File: src/rtl/hcsr04_ranger_pkg.sv
// Shared constants for the ranger: clock default, proximity thresholds, range limit
// and FSM state encodings, plus the proximity hysteresis rule.
package hcsr04_ranger_pkg;

    localparam int CLK_HZ_DEF  = 50_000_000;
    localparam int NEAR_CM_DEF = 10;
    localparam int HYST_CM_DEF = 2;
    localparam int MAX_CM      = 400;
    localparam int US_PER_CM   = 58;
    localparam int CM_W        = 9;

    localparam logic [2:0] S_IDLE      = 3'd0;
    localparam logic [2:0] S_TRIG      = 3'd1;
    localparam logic [2:0] S_WAIT_ECHO = 3'd2;
    localparam logic [2:0] S_MEASURE   = 3'd3;
    localparam logic [2:0] S_DONE      = 3'd4;

    // Set below near_cm, release at near_cm+hyst_cm or above, hold in the band between.
    function automatic logic next_cerca(input logic cur, input logic [CM_W-1:0] cm,
                                        input int near_cm, input int hyst_cm);
        logic res;
        res = cur;
        if (int'(cm) < near_cm) begin
            res = 1'b1;
        end else if (int'(cm) >= near_cm + hyst_cm) begin
            res = 1'b0;
        end
        return res;
    endfunction

endpackage

File: src/rtl/hcsr04_ranger_us_tick.sv
// One-cycle strobe every DIV clocks; with DIV=1 the strobe is permanently high.
module us_tick #(
    parameter int DIV = 50
) (
    input  logic clk,
    input  logic reset,
    output logic tick
);

    localparam int CW = (DIV > 1) ? $clog2(DIV) : 1;
    localparam logic [CW-1:0] LAST = CW'(DIV - 1);

    logic [CW-1:0] cnt_q;
    logic [CW-1:0] cnt_d;

    assign tick  = (cnt_q == LAST);
    assign cnt_d = tick ? '0 : cnt_q + CW'(1);

    always_ff @(posedge clk or posedge reset) begin
        if (reset) begin
            cnt_q <= '0;
        end else begin
            cnt_q <= cnt_d;
        end
    end

endmodule

File: src/rtl/hcsr04_ranger.sv
// HC-SR04 ultrasonic ranger: periodic trigger, echo timing in 58 us steps,
// timeout handling and a hysteretic proximity flag.
module hcsr04_ranger
    import hcsr04_ranger_pkg::*;
#(
    parameter int CLK_HZ     = CLK_HZ_DEF,
    parameter int TRIG_US    = 10,
    parameter int PERIOD_MS  = 60,
    parameter int TIMEOUT_US = 30000,
    parameter int NEAR_CM    = NEAR_CM_DEF,
    parameter int HYST_CM    = HYST_CM_DEF
) (
    input  logic            clk,
    input  logic            reset,
    input  logic            echo,
    output logic            trigger,
    output logic [CM_W-1:0] distancia,
    output logic            valid,
    output logic            timeout,
    output logic            cerca
);

    localparam int PERIOD_US = PERIOD_MS * 1000;
    localparam int PW = $clog2(PERIOD_US + 1);
    localparam int TW = $clog2(TIMEOUT_US + TRIG_US + 1);
    localparam logic [PW-1:0]   PERIOD_END = PW'(PERIOD_US);
    localparam logic [TW-1:0]   TRIG_LAST  = TW'(TRIG_US - 1);
    localparam logic [TW-1:0]   TO_LAST    = TW'(TIMEOUT_US - 1);
    localparam logic [5:0]      SUB_LAST   = 6'(US_PER_CM - 1);
    localparam logic [CM_W-1:0] CM_MAX     = CM_W'(MAX_CM);

    logic            tick;
    logic [2:0]      sync_q;
    logic [2:0]      state_q, state_d;
    logic            trigger_q, trigger_d;
    logic [PW-1:0]   period_q, period_d;
    logic [TW-1:0]   timer_q, timer_d;
    logic [5:0]      sub_q, sub_d;
    logic [CM_W-1:0] cm_q, cm_d;
    logic [CM_W-1:0] dist_q, dist_d;
    logic            valid_q, valid_d;
    logic            timeout_q, timeout_d;
    logic            cerca_q, cerca_d;
    logic            done_hit, done_to;
    logic            echo_rise, echo_fall;

    us_tick #(.DIV(CLK_HZ / 1_000_000)) u_us_tick (
        .clk   (clk),
        .reset (reset),
        .tick  (tick)
    );

    assign echo_rise = sync_q[1] & ~sync_q[2];
    assign echo_fall = ~sync_q[1] & sync_q[2];

    always_comb begin
        state_d   = state_q;
        trigger_d = trigger_q;
        period_d  = period_q;
        timer_d   = timer_q;
        sub_d     = sub_q;
        cm_d      = cm_q;
        dist_d    = dist_q;
        valid_d   = 1'b0;
        timeout_d = timeout_q;
        cerca_d   = cerca_q;
        done_hit  = 1'b0;
        done_to   = 1'b0;

        // Saturating at the period end keeps an overdue trigger pending until IDLE.
        if (tick && period_q != PERIOD_END) begin
            period_d = period_q + PW'(1);
        end

        case (state_q)
            S_IDLE: begin
                if (period_q == PERIOD_END) begin
                    period_d  = '0;
                    timer_d   = '0;
                    trigger_d = 1'b1;
                    state_d   = S_TRIG;
                end
            end
            S_TRIG: begin
                if (tick) begin
                    if (timer_q == TRIG_LAST) begin
                        timer_d   = '0;
                        trigger_d = 1'b0;
                        state_d   = S_WAIT_ECHO;
                    end else begin
                        timer_d = timer_q + TW'(1);
                    end
                end
            end
            S_WAIT_ECHO: begin
                // The edge cycle already belongs to the echo pulse, so its strobe counts.
                if (echo_rise) begin
                    cm_d    = '0;
                    sub_d   = {5'b0, tick};
                    timer_d = TW'(tick);
                    state_d = S_MEASURE;
                end else if (tick) begin
                    if (timer_q == TO_LAST) begin
                        done_hit = 1'b1;
                        done_to  = 1'b1;
                    end else begin
                        timer_d = timer_q + TW'(1);
                    end
                end
            end
            S_MEASURE: begin
                if (echo_fall) begin
                    done_hit = 1'b1;
                end else if (tick) begin
                    if (timer_q == TO_LAST) begin
                        done_hit = 1'b1;
                        done_to  = 1'b1;
                    end else begin
                        timer_d = timer_q + TW'(1);
                    end
                    if (sub_q == SUB_LAST) begin
                        sub_d = '0;
                        if (cm_q != CM_MAX) begin
                            cm_d = cm_q + CM_W'(1);
                        end
                    end else begin
                        sub_d = sub_q + 6'd1;
                    end
                end
            end
            S_DONE: begin
                state_d = S_IDLE;
            end
            default: begin
                state_d   = S_IDLE;
                trigger_d = 1'b0;
            end
        endcase

        // Results are registered on entry to DONE so valid is high exactly while in DONE.
        if (done_hit) begin
            state_d = S_DONE;
            valid_d = 1'b1;
            if (done_to) begin
                timeout_d = 1'b1;
                cerca_d   = 1'b0;
            end else begin
                dist_d    = cm_q;
                timeout_d = 1'b0;
                cerca_d   = next_cerca(cerca_q, cm_q, NEAR_CM, HYST_CM);
            end
        end
    end

    always_ff @(posedge clk or posedge reset) begin
        if (reset) begin
            sync_q    <= '0;
            state_q   <= S_IDLE;
            trigger_q <= 1'b0;
            period_q  <= '0;
            timer_q   <= '0;
            sub_q     <= '0;
            cm_q      <= '0;
            dist_q    <= '0;
            valid_q   <= 1'b0;
            timeout_q <= 1'b0;
            cerca_q   <= 1'b0;
        end else begin
            sync_q    <= {sync_q[1:0], echo};
            state_q   <= state_d;
            trigger_q <= trigger_d;
            period_q  <= period_d;
            timer_q   <= timer_d;
            sub_q     <= sub_d;
            cm_q      <= cm_d;
            dist_q    <= dist_d;
            valid_q   <= valid_d;
            timeout_q <= timeout_d;
            cerca_q   <= cerca_d;
        end
    end

    assign trigger   = trigger_q;
    assign distancia = dist_q;
    assign valid     = valid_q;
    assign timeout   = timeout_q;
    assign cerca     = cerca_q;

endmodule
File: config.mk
export PLATFORM = ihp-sg13g2
export DESIGN_NAME = hcsr04_ranger
export DESIGN_NICKNAME = d
export VERILOG_FILES = /design/src/rtl/hcsr04_ranger_pkg.sv /design/src/rtl/hcsr04_ranger_us_tick.sv /design/src/rtl/hcsr04_ranger.sv
export SDC_FILE = /design/constraint.sdc
export NUM_CORES = 1
export LEC_CHECK = 0
export BUFFER_PORTS_ARGS = -buffer_cell sg13g2_buf_2
export CAP_MARGIN = 10
export CELL_PAD_IN_SITES_DETAIL_PLACEMENT = 1
export CELL_PAD_IN_SITES_GLOBAL_PLACEMENT = 2
export CORE_ASPECT_RATIO = 0.9
export CORE_MARGIN = 22
export CORE_UTILIZATION = 42
export DETAILED_ROUTE_END_ITERATION = 6
export HOLD_SLACK_MARGIN = 0.1
export PLACE_DENSITY = 0.88
export SETUP_SLACK_MARGIN = 0.4
export SLEW_MARGIN = 5
export SYNTH_ARGS = -nofsm -noshare
export SYNTH_HDL_FRONTEND = slang
export SYNTH_SLANG_ARGS = --single-unit
export TNS_END_PERCENT = 20
File: constraint.sdc
create_clock -name clk -period 1.9 [get_ports clk]
set_input_delay 0.095 -clock clk [delete_from_list [all_inputs] [get_ports clk]]
set_output_delay 0.095 -clock clk [all_outputs]
set_load 0.02 [all_outputs]
==> flow_summary_export.csv, run 1 <==
group,metric,value,unit
sta,period_minus_slack,1.42,ns
logic_synthesis,synth_xor_area_frac,0.0492,
logic_synthesis,ys.flop_type,"dfrbpq_1",
logic_synthesis,yosys.area_share.simple,0.248,
logic_synthesis,avgSynthCellArea,16.4,sq um
sta,fmax,0.702,GHz
worst_setup_path,crit_slowest_cell,"dfrbpq_1",
sta,holdWs,0.193,ns
floorplan,die_h,167,um
power_and_ir_drop,ir_drop,2940,uV
clock_tree,cts_made_buffers,17,
route,ant_nets,0,
worst_setup_path,worst_setup_path_end_kind,"flop",
logic_synthesis,ys_top_cells_by_area,"dfrbpq_1, o21ai_1, nand2_1",
logic_synthesis,synthesis.instances,433,
worst_setup_path,ff2ff_path_depth,6,
worst_setup_path,critPathMaxFanout,8,
finish,final_area,7720,sq um
logic_synthesis,synth_comb_area_leader,"simple AND/OR/NAND/NOR gates",
route,drc,0,
worst_setup_path,r2r-start,"timer_q[8]",
logic_synthesis,ys_seq_elements,71,
sta,report.final.slew_viol_count,0,
worst_hold_path,hold_class,"reg2reg",
floorplan,die-area,30200,sq um
placement,dpl_worst_slack,0.323,ns
placement,place.gp.congestion,0.474,
flow_run,drv_cap,0,
logic_synthesis,synth_fp_nets,436,
logic_synthesis,synth_top_area_cell,"dfrbpq_1",
worst_setup_path,timing.rr.end,"cerca",
logic_synthesis,synthesis.area,7080,sq um
clock_tree,cts_tree,"done",
worst_setup_path,critPathKind,"reg2reg",
placement,port_buffers,15,
floorplan,pin_count,16,
clock_tree,clk_latency,0.34,ns
sta,tightest_slew,0.392,ns
clock_tree,clock_path_buffers,2,
worst_hold_path,holdPathStages,0,
logic_synthesis,ys_seq_area_frac,0.491,
worst_setup_path,slowest_delay,0.26,ns
route,firstDrtPassIters,4,
finish,antenna_cells,0,
power_and_ir_drop,leakagePower,541,nW
worst_setup_path,cp_cell_sequence,"nand4_1 -> nor4_2 -> nand4_1 -> a221oi_1 -> a21oi_1 -> nor2_1",
worst_hold_path,min_from,"sync_q[0]",
route,wl_per_cell,26.3,um
sta,tns,0,ns
global_route,grt_overflow_total,0,
floorplan,core-area,16500,sq um
finish,area_delta_synth_final,9.10,%
worst_setup_path,worstPathRequired,2.11,ns
floorplan,tapCellCount,0,
logic_synthesis,synth_top_area_share,0.491,
route,finalWirelength,12.7,mm
clock_tree,clk_pin_slew,0.03,ns
sta,min_period_over_period,0.750,
global_route,grt_start_max_net_pins,17,
outcome,violations,"max-fanout violations",
worst_setup_path,cp.arrival,1.63,ns
placement,hpwl,9.15,mm
clock_tree,cts_sinks,71,
worst_setup_path,cp-start-kind,"flop",
worst_hold_path,whs_endpoint,"sync_q[1]",
finish,drive_gt1_frac,0.122,
worst_setup_path,r2r_setup_slack,0.48,ns
sta,setup_violations,0,
placement,placed_area,7090,sq um
power_and_ir_drop,cellPowerDensity,406,nW/um^2
global_route,grt_pass1_vias,3395,
floorplan,initial_core_util,0.429,
route,drt_iter0_drc,119,
worst_setup_path,cp.depth,6,
sta,fanout_violations,1,
route,routed_via_density,6.60,
logic_synthesis,yosysWarnings,1,
sta,rsz0062_at_grt,"yes",
global_route,grt_pass1_wl,20.9,mm
global_route,antenna_found_initial,0,
worst_setup_path,cp_common_cell,"nand4_1",
clock_tree,htree_levels,4,
outcome,status,"finished with violations",
clock_tree,cts-root-buf,"buf_4",
logic_synthesis,synth_mux_area_frac,0.0282,
floorplan,dieWidth,181,um
sta,relSlewSlack,0.844,
logic_synthesis,ys_types,34,
sta,layout_setup_ws,0.475,ns
logic_synthesis,synth_commonest_cells,"dfrbpq_1, nand2_1, o21ai_1, nor2_1, a21oi_1",
floorplan,rows,32,
worst_setup_path,crit_buf_inv,0,
global_route,grtUsageTotal,0.0591,
sta,final.setup_skew,0.00719,ns
finish,nNetsFinal,480,
logic_synthesis,synth_compound_area_frac,0.124,
logic_synthesis,yosysMostFrequentCell,"dfrbpq_1",
route,vias,3195,
worst_setup_path,critPathTopFamily,"simple AND/OR/NAND/NOR gates",
sta,hold_viol_final,0,
-- registers in the layout, summed over array words and instances, names as in the netlist --
signal	flops
cerca	1
cm_q	9
distancia	9
period_q	16
state_q	3
sub_q	6
sync_q	3
timeout	1
timer_q	15
trigger	1
u_us_tick.cnt_q	6
valid	1
-- through the flow --
stage | cells | power [mW] | util
after detailed placement | 442 | 2.07 | 0.430
after global routing | 484 | 3.22 | 0.468
after CTS | 475 | 3.16 | 0.461
after floorplan | 433 | 2.06 | -
after global placement | 442 | 2.07 | 0.430
final | 484 | 3.13 | 0.468
-- cell families after synthesis --
logic type                count (synthesis)
and+or+nand+nor                         186
DFF                                      71
AOI/OAI and AO/OA                        90
buffers and inverters                    51
xor gates and xnor gates                 24
muxes                                    11
-- worst register-to-register path, delay by kind of cell, from the launching register on --
kind	cells	stage delay, ns
and+or+nand+nor	4	0.72
AOI/OAI and AO/OA	2	0.33
DFF	1	0.26
-- worst max-delay path by stage --
stage,to,from,slack (ns)
2_1_floorplan,period_q[14],u_us_tick.cnt_q[1],0.59
3_3_place_gp,cm_q[8],u_us_tick.cnt_q[0],0.41
3_5_place_dp,timer_q[7],u_us_tick.cnt_q[0],0.32
4_1_cts,timer_q[7],period_q[0],0.35
5_1_grt,cerca,timer_q[8],0.34
6_report,cerca,timer_q[8],0.48
-- cell usage in the layout (no fill, tap or decap), types with 2 or more instances in the layout --
master / synthesis / layout
a21o_1: 6 / 5
a21oi_1: 31 / 30
a21oi_2: 2 / 3
a221oi_1: 3 / 3
a22oi_1: 7 / 7
and2_1: 12 / 12
and3_1: 9 / 9
and4_1: 2 / 2
buf_1: 18 / 27
buf_2: 6 / 22
buf_4: 0 / 4
buf_8: 5 / 16
dfrbpq_1: 71 / 70
dlygate4sd3_1: 0 / 2
inv_1: 22 / 30
mux2_1: 11 / 11
nand2_1: 41 / 41
nand2b_1: 11 / 10
nand3_1: 15 / 15
nand3b_1: 4 / 4
nand4_1: 22 / 22
nor2_1: 33 / 32
nor2b_1: 10 / 9
nor3_1: 6 / 6
nor4_1: 7 / 6
nor4_2: 3 / 4
o21ai_1: 41 / 41
or2_1: 2 / 2
or3_1: 2 / 2
or4_1: 3 / 3
xnor2_1: 14 / 14
xor2_1: 10 / 10
-- power breakdown --
group | internal [mW] | total (mW) | switching (mW)
clock network | 0.648 | 1.08 | 0.428
logic | 0.0127 | 0.0415 | 0.0288
registers | 2.01 | 2.02 | 0.00139
total | 2.68 | 3.13 | 0.459
-- final cells by class --
cell class	instances	area (sq um)
Multi-Input combinational cell	311	3210
Inverter	22	122
Clock buffer	17	392
Timing Repair Buffer	54	472
Fill cell	1120	8770
Sequential cell	71	3480
Clock inverter	9	49.0
-- what timing repair did --
action | in CTS | in global routing
hold buffers | 2 | 0
setup endpoints to repair | 12 | 26
endpoints found under the hold margin | 3 | 0
gates resized for setup | 1 | 8
setup buffers | 5 | 9
pin swaps | 3 | 8
gates cloned | 0 | 0
-- routing by layer --
layer | global-route usage | wire length [um] | share of wire
Metal5 | 0 | 0 | 0
Metal4 | 0 | 178 | 0.014
Metal3 | 0.0948 | 5670 | 0.44
Metal2 | 0.148 | 6900 | 0.54
(Power assumes the default switching activity.)
==> run 2, diff against run 1 <==
- CORE_UTILIZATION: 42 -> 38
- PLACE_DENSITY: 0.88 -> 0.84
- clock period: 1.9 -> 1.3 ns (I/O delays scaled with it)
==> flow_summary_export.csv, run 2 (synthesized netlist as in run 1, its figures left out) <==
group,metric,value,unit
power_and_ir_drop,power.switching,0.828,mW
power_and_ir_drop,ir_drop,12900,uV
worst_setup_path,cp-start-kind,"flop",
global_route,grt_start_max_net_pins,17,
finish,fin_cells,572,
finish,regMostFlops,"period_q",
route,vias,3603,
power_and_ir_drop,pwr-share-comb,0.012,
worst_setup_path,worstPathRequired,1.48,ns
clock_tree,clock_path_buffers,2,
global_route,grt_pass1_vias,3841,
clock_tree,cts_sinks,71,
finish,top_regs,"period_q (16), timer_q (15)",
sta,report.final.slew_viol_count,0,
floorplan,rows,34,
finish,antenna_cells,0,
floorplan,tapCellCount,0,
worst_setup_path,critPathKind,"reg2reg",
placement,port_buffers,15,
clock_tree,cts_made_buffers,17,
sta,fanout_violations,1,
floorplan,core-area,18400,sq um
worst_setup_path,worst_setup_path_end_kind,"flop",
sta,rsz0062_at_grt,"yes",
floorplan,dieWidth,188,um
floorplan,die_h,173,um
sta,period_minus_slack,1.30,ns
outcome,status,"finished with violations",
power_and_ir_drop,clock_power_share,0.466,
finish,finish.utilization,0.488,
sta,tightest_slew,0.283,ns
power_and_ir_drop,leakagePower,593,nW
placement,place.gp.congestion,0.487,
outcome,violations,"max-fanout violations",
clock_tree,htree_levels,4,
global_route,grtUsageTotal,0.0612,
clock_tree,cts_tree,"done",
clock_tree,clk_latency,0.29,ns
floorplan,initial_core_util,0.384,
sta,final.setup_skew,0.00292,ns
worst_setup_path,critPathMaxFanout,8,
finish,layout_common_cells,"buf_1, dfrbpq_1, o21ai_1, buf_2, nand2_1",
global_route,grt_pass1_wl,23.6,mm
global_route,antenna_found_initial,0,
floorplan,pin_count,16,
placement,hpwl,10.6,mm
power_and_ir_drop,p_seq_frac,0.522,
power_and_ir_drop,cellPowerDensity,630,nW/um^2
route,routed_via_density,6.30,
route,drc,0,
sta,holdWs,0.110,ns
finish,nNetsFinal,568,
route,wl_per_cell,25.9,um
finish,final_common_cell,"buf_1",
worst_hold_path,hold_class,"in2async",
sta,setup_violations,0,
flow_run,drv_cap,0,
sta,hold_viol_final,0,
worst_setup_path,cp.arrival,1.48,ns
sta,relSlewSlack,0.887,
route,firstDrtPassIters,4,
route,finalWirelength,14.8,mm
route,ant_nets,0,
sta,fmax,0.771,GHz
power_and_ir_drop,p_int,4.83,mW
route,drt_iter0_drc,155,
finish,drive_gt1_frac,0.206,
power_and_ir_drop,p_sw_frac,0.146,
clock_tree,cts-root-buf,"buf_8",
power_and_ir_drop,design_power_total,5.66,mW
sta,min_period_over_period,0.997,
global_route,grt_overflow_total,0,
placement,post-place-cells,524,
clock_tree,clk_pin_slew,0.03,ns
finish,largest_reg_flops,16,
floorplan,die-area,32600,sq um
finish,area_delta_synth_final,27.0,%
## run 2: cell types whose count changed in the layout (fill, tap and decap cells not counted), moves of 10 or more
cell and delta:
buf_1 +65, buf_16 +16, buf_2 +16, buf_8 -10
## run 2: final cells by class
class	instances	area, sq um
flip-flops and latches	71	3490
repair buffers	142	1240
clock buffers	17	749
fillers	1239	9450
multi-input cells	311	3350
inverters	22	122
clock inverters	9	49.0
## run 2: worst paths after layout
path | slack, ns | cells after the start | to | startpoint
min | 0.11 | 3 | state_q[1] | reset
max reg2reg | 0.004 | 9 | timer_q[3] | u_us_tick.cnt_q[0]
max | 0.004 | 9 | timer_q[3] | u_us_tick.cnt_q[0]
max in group asynchronous | 0.81 | 3 | timer_q[13] | reset
min reg2reg | 0.20 | 0 | sync_q[1] | sync_q[0]
min in group clk | 0.20 | 0 | sync_q[1] | sync_q[0]
## run 2: stage by stage
| stage | cell area, sq um | TNS [ns] | setup WS, ns |
|---|---|---|---|
| 2_1_floorplan | 7080 | -0.0107 | -0.00573 |
| 3_3_place_gp | 7720 | -0.0742 | -0.0362 |
| 3_5_place_dp | 7720 | -0.302 | -0.0552 |
| 4_1_cts | 8770 | 0 | 0.00889 |
| 5_1_grt | 8990 | -1.50 | -0.112 |
| 6_report | 8990 | 0 | 0.00364 |
## run 2: power by group through the flow
stage,logic (mW),clock network (mW),registers (mW)
floorplan,0.0337,0,2.98
global placement,0.0567,0,2.97
detailed placement,0.0592,0,2.98
CTS,0.0678,2.69,2.95
global route,0.0762,2.79,2.95
finish,0.0695,2.64,2.95
## run 2: critical path, cell delays in order (launching register included)
cell	delay, ns
dfrbpq_1	0.19
nand3b_1	0.11
buf_4	0.11
buf_8	0.08
or3_2	0.17
o21ai_1	0.16
nor2_2	0.15
buf_1	0.11
nor3_2	0.07
nor2_1	0.04
## run 2: timing repair
item / in CTS / in global routing
endpoints found under the setup margin: 64 / 64
hold buffers: 2 / 0
resized for setup: 24 / 40
setup buffers: 10 / 10
endpoints found under the hold margin: 4 / 0
pin swaps: 28 / 50
## run 2: metal layers
layer	vias to the layer above	GRT usage	routed length [um]
Metal1	1834	-	-
Metal2	1691	0.153	8040
Metal3	78	0.0983	6240
Metal4	0	0	507
Metal5	-	0	0
==> run 3, diff against run 2 <==
- CORE_UTILIZATION: 38 -> 45
- PLACE_DENSITY: 0.84 -> 0.93
- clock period: 1.3 -> 1.58 ns (I/O delays scaled with it)
==> flow_summary_export.csv, run 3 (synthesized netlist as in run 1, its figures left out) <==
group,metric,value,unit
outcome,status,"finished with violations",
outcome,violations,"max-fanout violations",
power_and_ir_drop,p_int,3.22,mW
sta,tightest_slew,0.423,ns
finish,fillers,1066,
clock_tree,cts_sinks,71,
finish,drive_gt1_frac,0.184,
global_route,grt_overflow_total,0,
sta,fanout_violations,1,
finish,antenna_cells,0,
power_and_ir_drop,leakagePower,445,nW
sta,min_period_over_period,0.870,
finish,nNetsFinal,518,
finish,largest_reg_flops,16,
clock_tree,cts_tree,"done",
sta,tns,0,ns
route,ant_nets,0,
clock_tree,clk_pin_slew,0.03,ns
power_and_ir_drop,cellPowerDensity,464,nW/um^2
power_and_ir_drop,p_seq_frac,0.643,
route,drt_iter0_drc,156,
clock_tree,cts-root-buf,"buf_4",
floorplan,initial_core_util,0.458,
route,wl_per_cell,26.7,um
sta,hold_viol_final,0,
placement,port_buffers,15,
route,firstDrtPassIters,4,
clock_tree,clock_path_buffers,2,
clock_tree,htree_levels,4,
power_and_ir_drop,design_power_total,3.77,mW
worst_setup_path,cp.arrival,1.56,ns
sta,final.setup_skew,0.00440,ns
route,finalWirelength,14.0,mm
finish,top_regs,"period_q (16), timer_q (15)",
floorplan,pin_count,16,
sta,relSlewSlack,0.831,
route,vias,3385,
placement,hpwl,9.41,mm
clock_tree,clk_latency,0.34,ns
finish,final_common_cell,"buf_1",
clock_tree,cts_made_buffers,17,
worst_hold_path,hold_class,"reg2reg",
global_route,antenna_found_initial,0,
global_route,grtUsageTotal,0.0685,
placement,place.gp.congestion,0.468,
worst_setup_path,worst_setup_path_end_kind,"flop",
sta,report.final.slew_viol_count,0,
floorplan,rows,31,
route,drc,0,
power_and_ir_drop,p_sw_frac,0.146,
finish,register_area,3510,sq um
power_and_ir_drop,clock_power_share,0.343,
floorplan,tapCellCount,0,
sta,setup_violations,0,
finish,area_delta_synth_final,14.9,%
sta,period_minus_slack,1.37,ns
global_route,grt_pass1_vias,3583,
worst_setup_path,cp-start-kind,"flop",
worst_setup_path,critPathKind,"reg2reg",
route,routed_via_density,6.48,
power_and_ir_drop,pwr-share-comb,0.014,
floorplan,dieWidth,176,um
worst_setup_path,worstPathRequired,1.77,ns
power_and_ir_drop,power.switching,0.551,mW
finish,regMostFlops,"period_q",
floorplan,die-area,28700,sq um
sta,fmax,0.727,GHz
worst_setup_path,critPathMaxFanout,4,
global_route,grt_start_max_net_pins,17,
flow_run,drv_cap,0,
finish,layout_common_cells,"buf_1, dfrbpq_1, o21ai_1, nand2_1, inv_1",
finish,multi_input_area,3290,sq um
sta,rsz0062_at_grt,"yes",
floorplan,die_h,163,um
global_route,grt_pass1_wl,22.8,mm
power_and_ir_drop,ir_drop,5120,uV
floorplan,core-area,15500,sq um
## run 3: cell types whose count changed in the layout (fill, tap and decap cells not counted), moves of 7 or more
cell / change
buf_1: -33
buf_16: -16
buf_2: -10
buf_8: +12
dfrbpq_1: -7
dfrbpq_2: +7
## run 3: power by group through the flow
| stage | registers [mW] | logic (mW) | clock network, mW |
|---|---|---|---|
| 2_1_floorplan | 2.45 | 0.0277 | 0 |
| 3_3_place_gp | 2.45 | 0.0444 | 0 |
| 3_5_place_dp | 2.45 | 0.0451 | 0 |
| 4_1_cts | 2.42 | 0.0539 | 1.31 |
| 5_1_grt | 2.42 | 0.0594 | 1.40 |
| 6_report | 2.43 | 0.0541 | 1.29 |
## run 3: layout make-up
class	instances	area share
clock buffers	17	0.0482
clock inverters	9	0.00602
inverters	22	0.0149
multi-input cells	311	0.405
flip-flops and latches	71	0.431
repair buffers	92	0.0955
## run 3: metrics by stage
stage | utilization | std cells | worst slack (ns) | hold WS (ns) | area [sq um]
global placement | 0.463 | 452 | 0.182 | 0.171 | 7150
floorplan | - | 433 | 0.274 | 0.111 | 7080
detailed placement | 0.463 | 452 | 0.127 | 0.171 | 7150
finish | 0.526 | 522 | 0.205 | 0.193 | 8140
global route | 0.526 | 522 | 0.123 | 0.175 | 8140
CTS | 0.520 | 514 | 0.269 | 0.192 | 8040
## run 3: path summary, 6_finish.rpt
path,from,end,slack [ns],depth (start not counted)
worst max-delay path,u_us_tick.cnt_q[2],state_q[2],0.21,9
worst min-delay path,sync_q[0],sync_q[1],0.19,0
worst max register to register,u_us_tick.cnt_q[2],state_q[2],0.21,9
worst min register to register,sync_q[0],sync_q[1],0.19,0
max in group asynchronous,reset,cm_q[2],0.65,5
min in group asynchronous,reset,timer_q[12],0.40,3
## run 3: per-layer routing
| metal | up-vias | global-route usage | wire length, um |
|---|---|---|---|
| Metal1 | 1727 | - | - |
| Metal2 | 1599 | 0.184 | 7770 |
| Metal3 | 57 | 0.101 | 5850 |
| Metal4 | 2 | 0 | 337 |
| Metal5 | - | 0 | 6 |
## run 3: critical path: stages, from the launching register on
cell and delay, ns:
dfrbpq_1 0.18, nand3b_1 0.11, buf_4 0.10, nor3_2 0.15, buf_2 0.13, nand4_1 0.16
buf_1 0.12, buf_1 0.07, buf_1 0.06, a221oi_1 0.14
## run 3: repair_timing
| action | 4_1_cts | 5_1_grt |
|---|---|---|
| setup buffers | 34 | 8 |
| hold buffers | 2 | 0 |
| gates resized for setup | 39 | 11 |
| hold endpoints to repair | 4 | 0 |
| pin swaps | 26 | 13 |
| setup endpoints to repair | 54 | 57 |
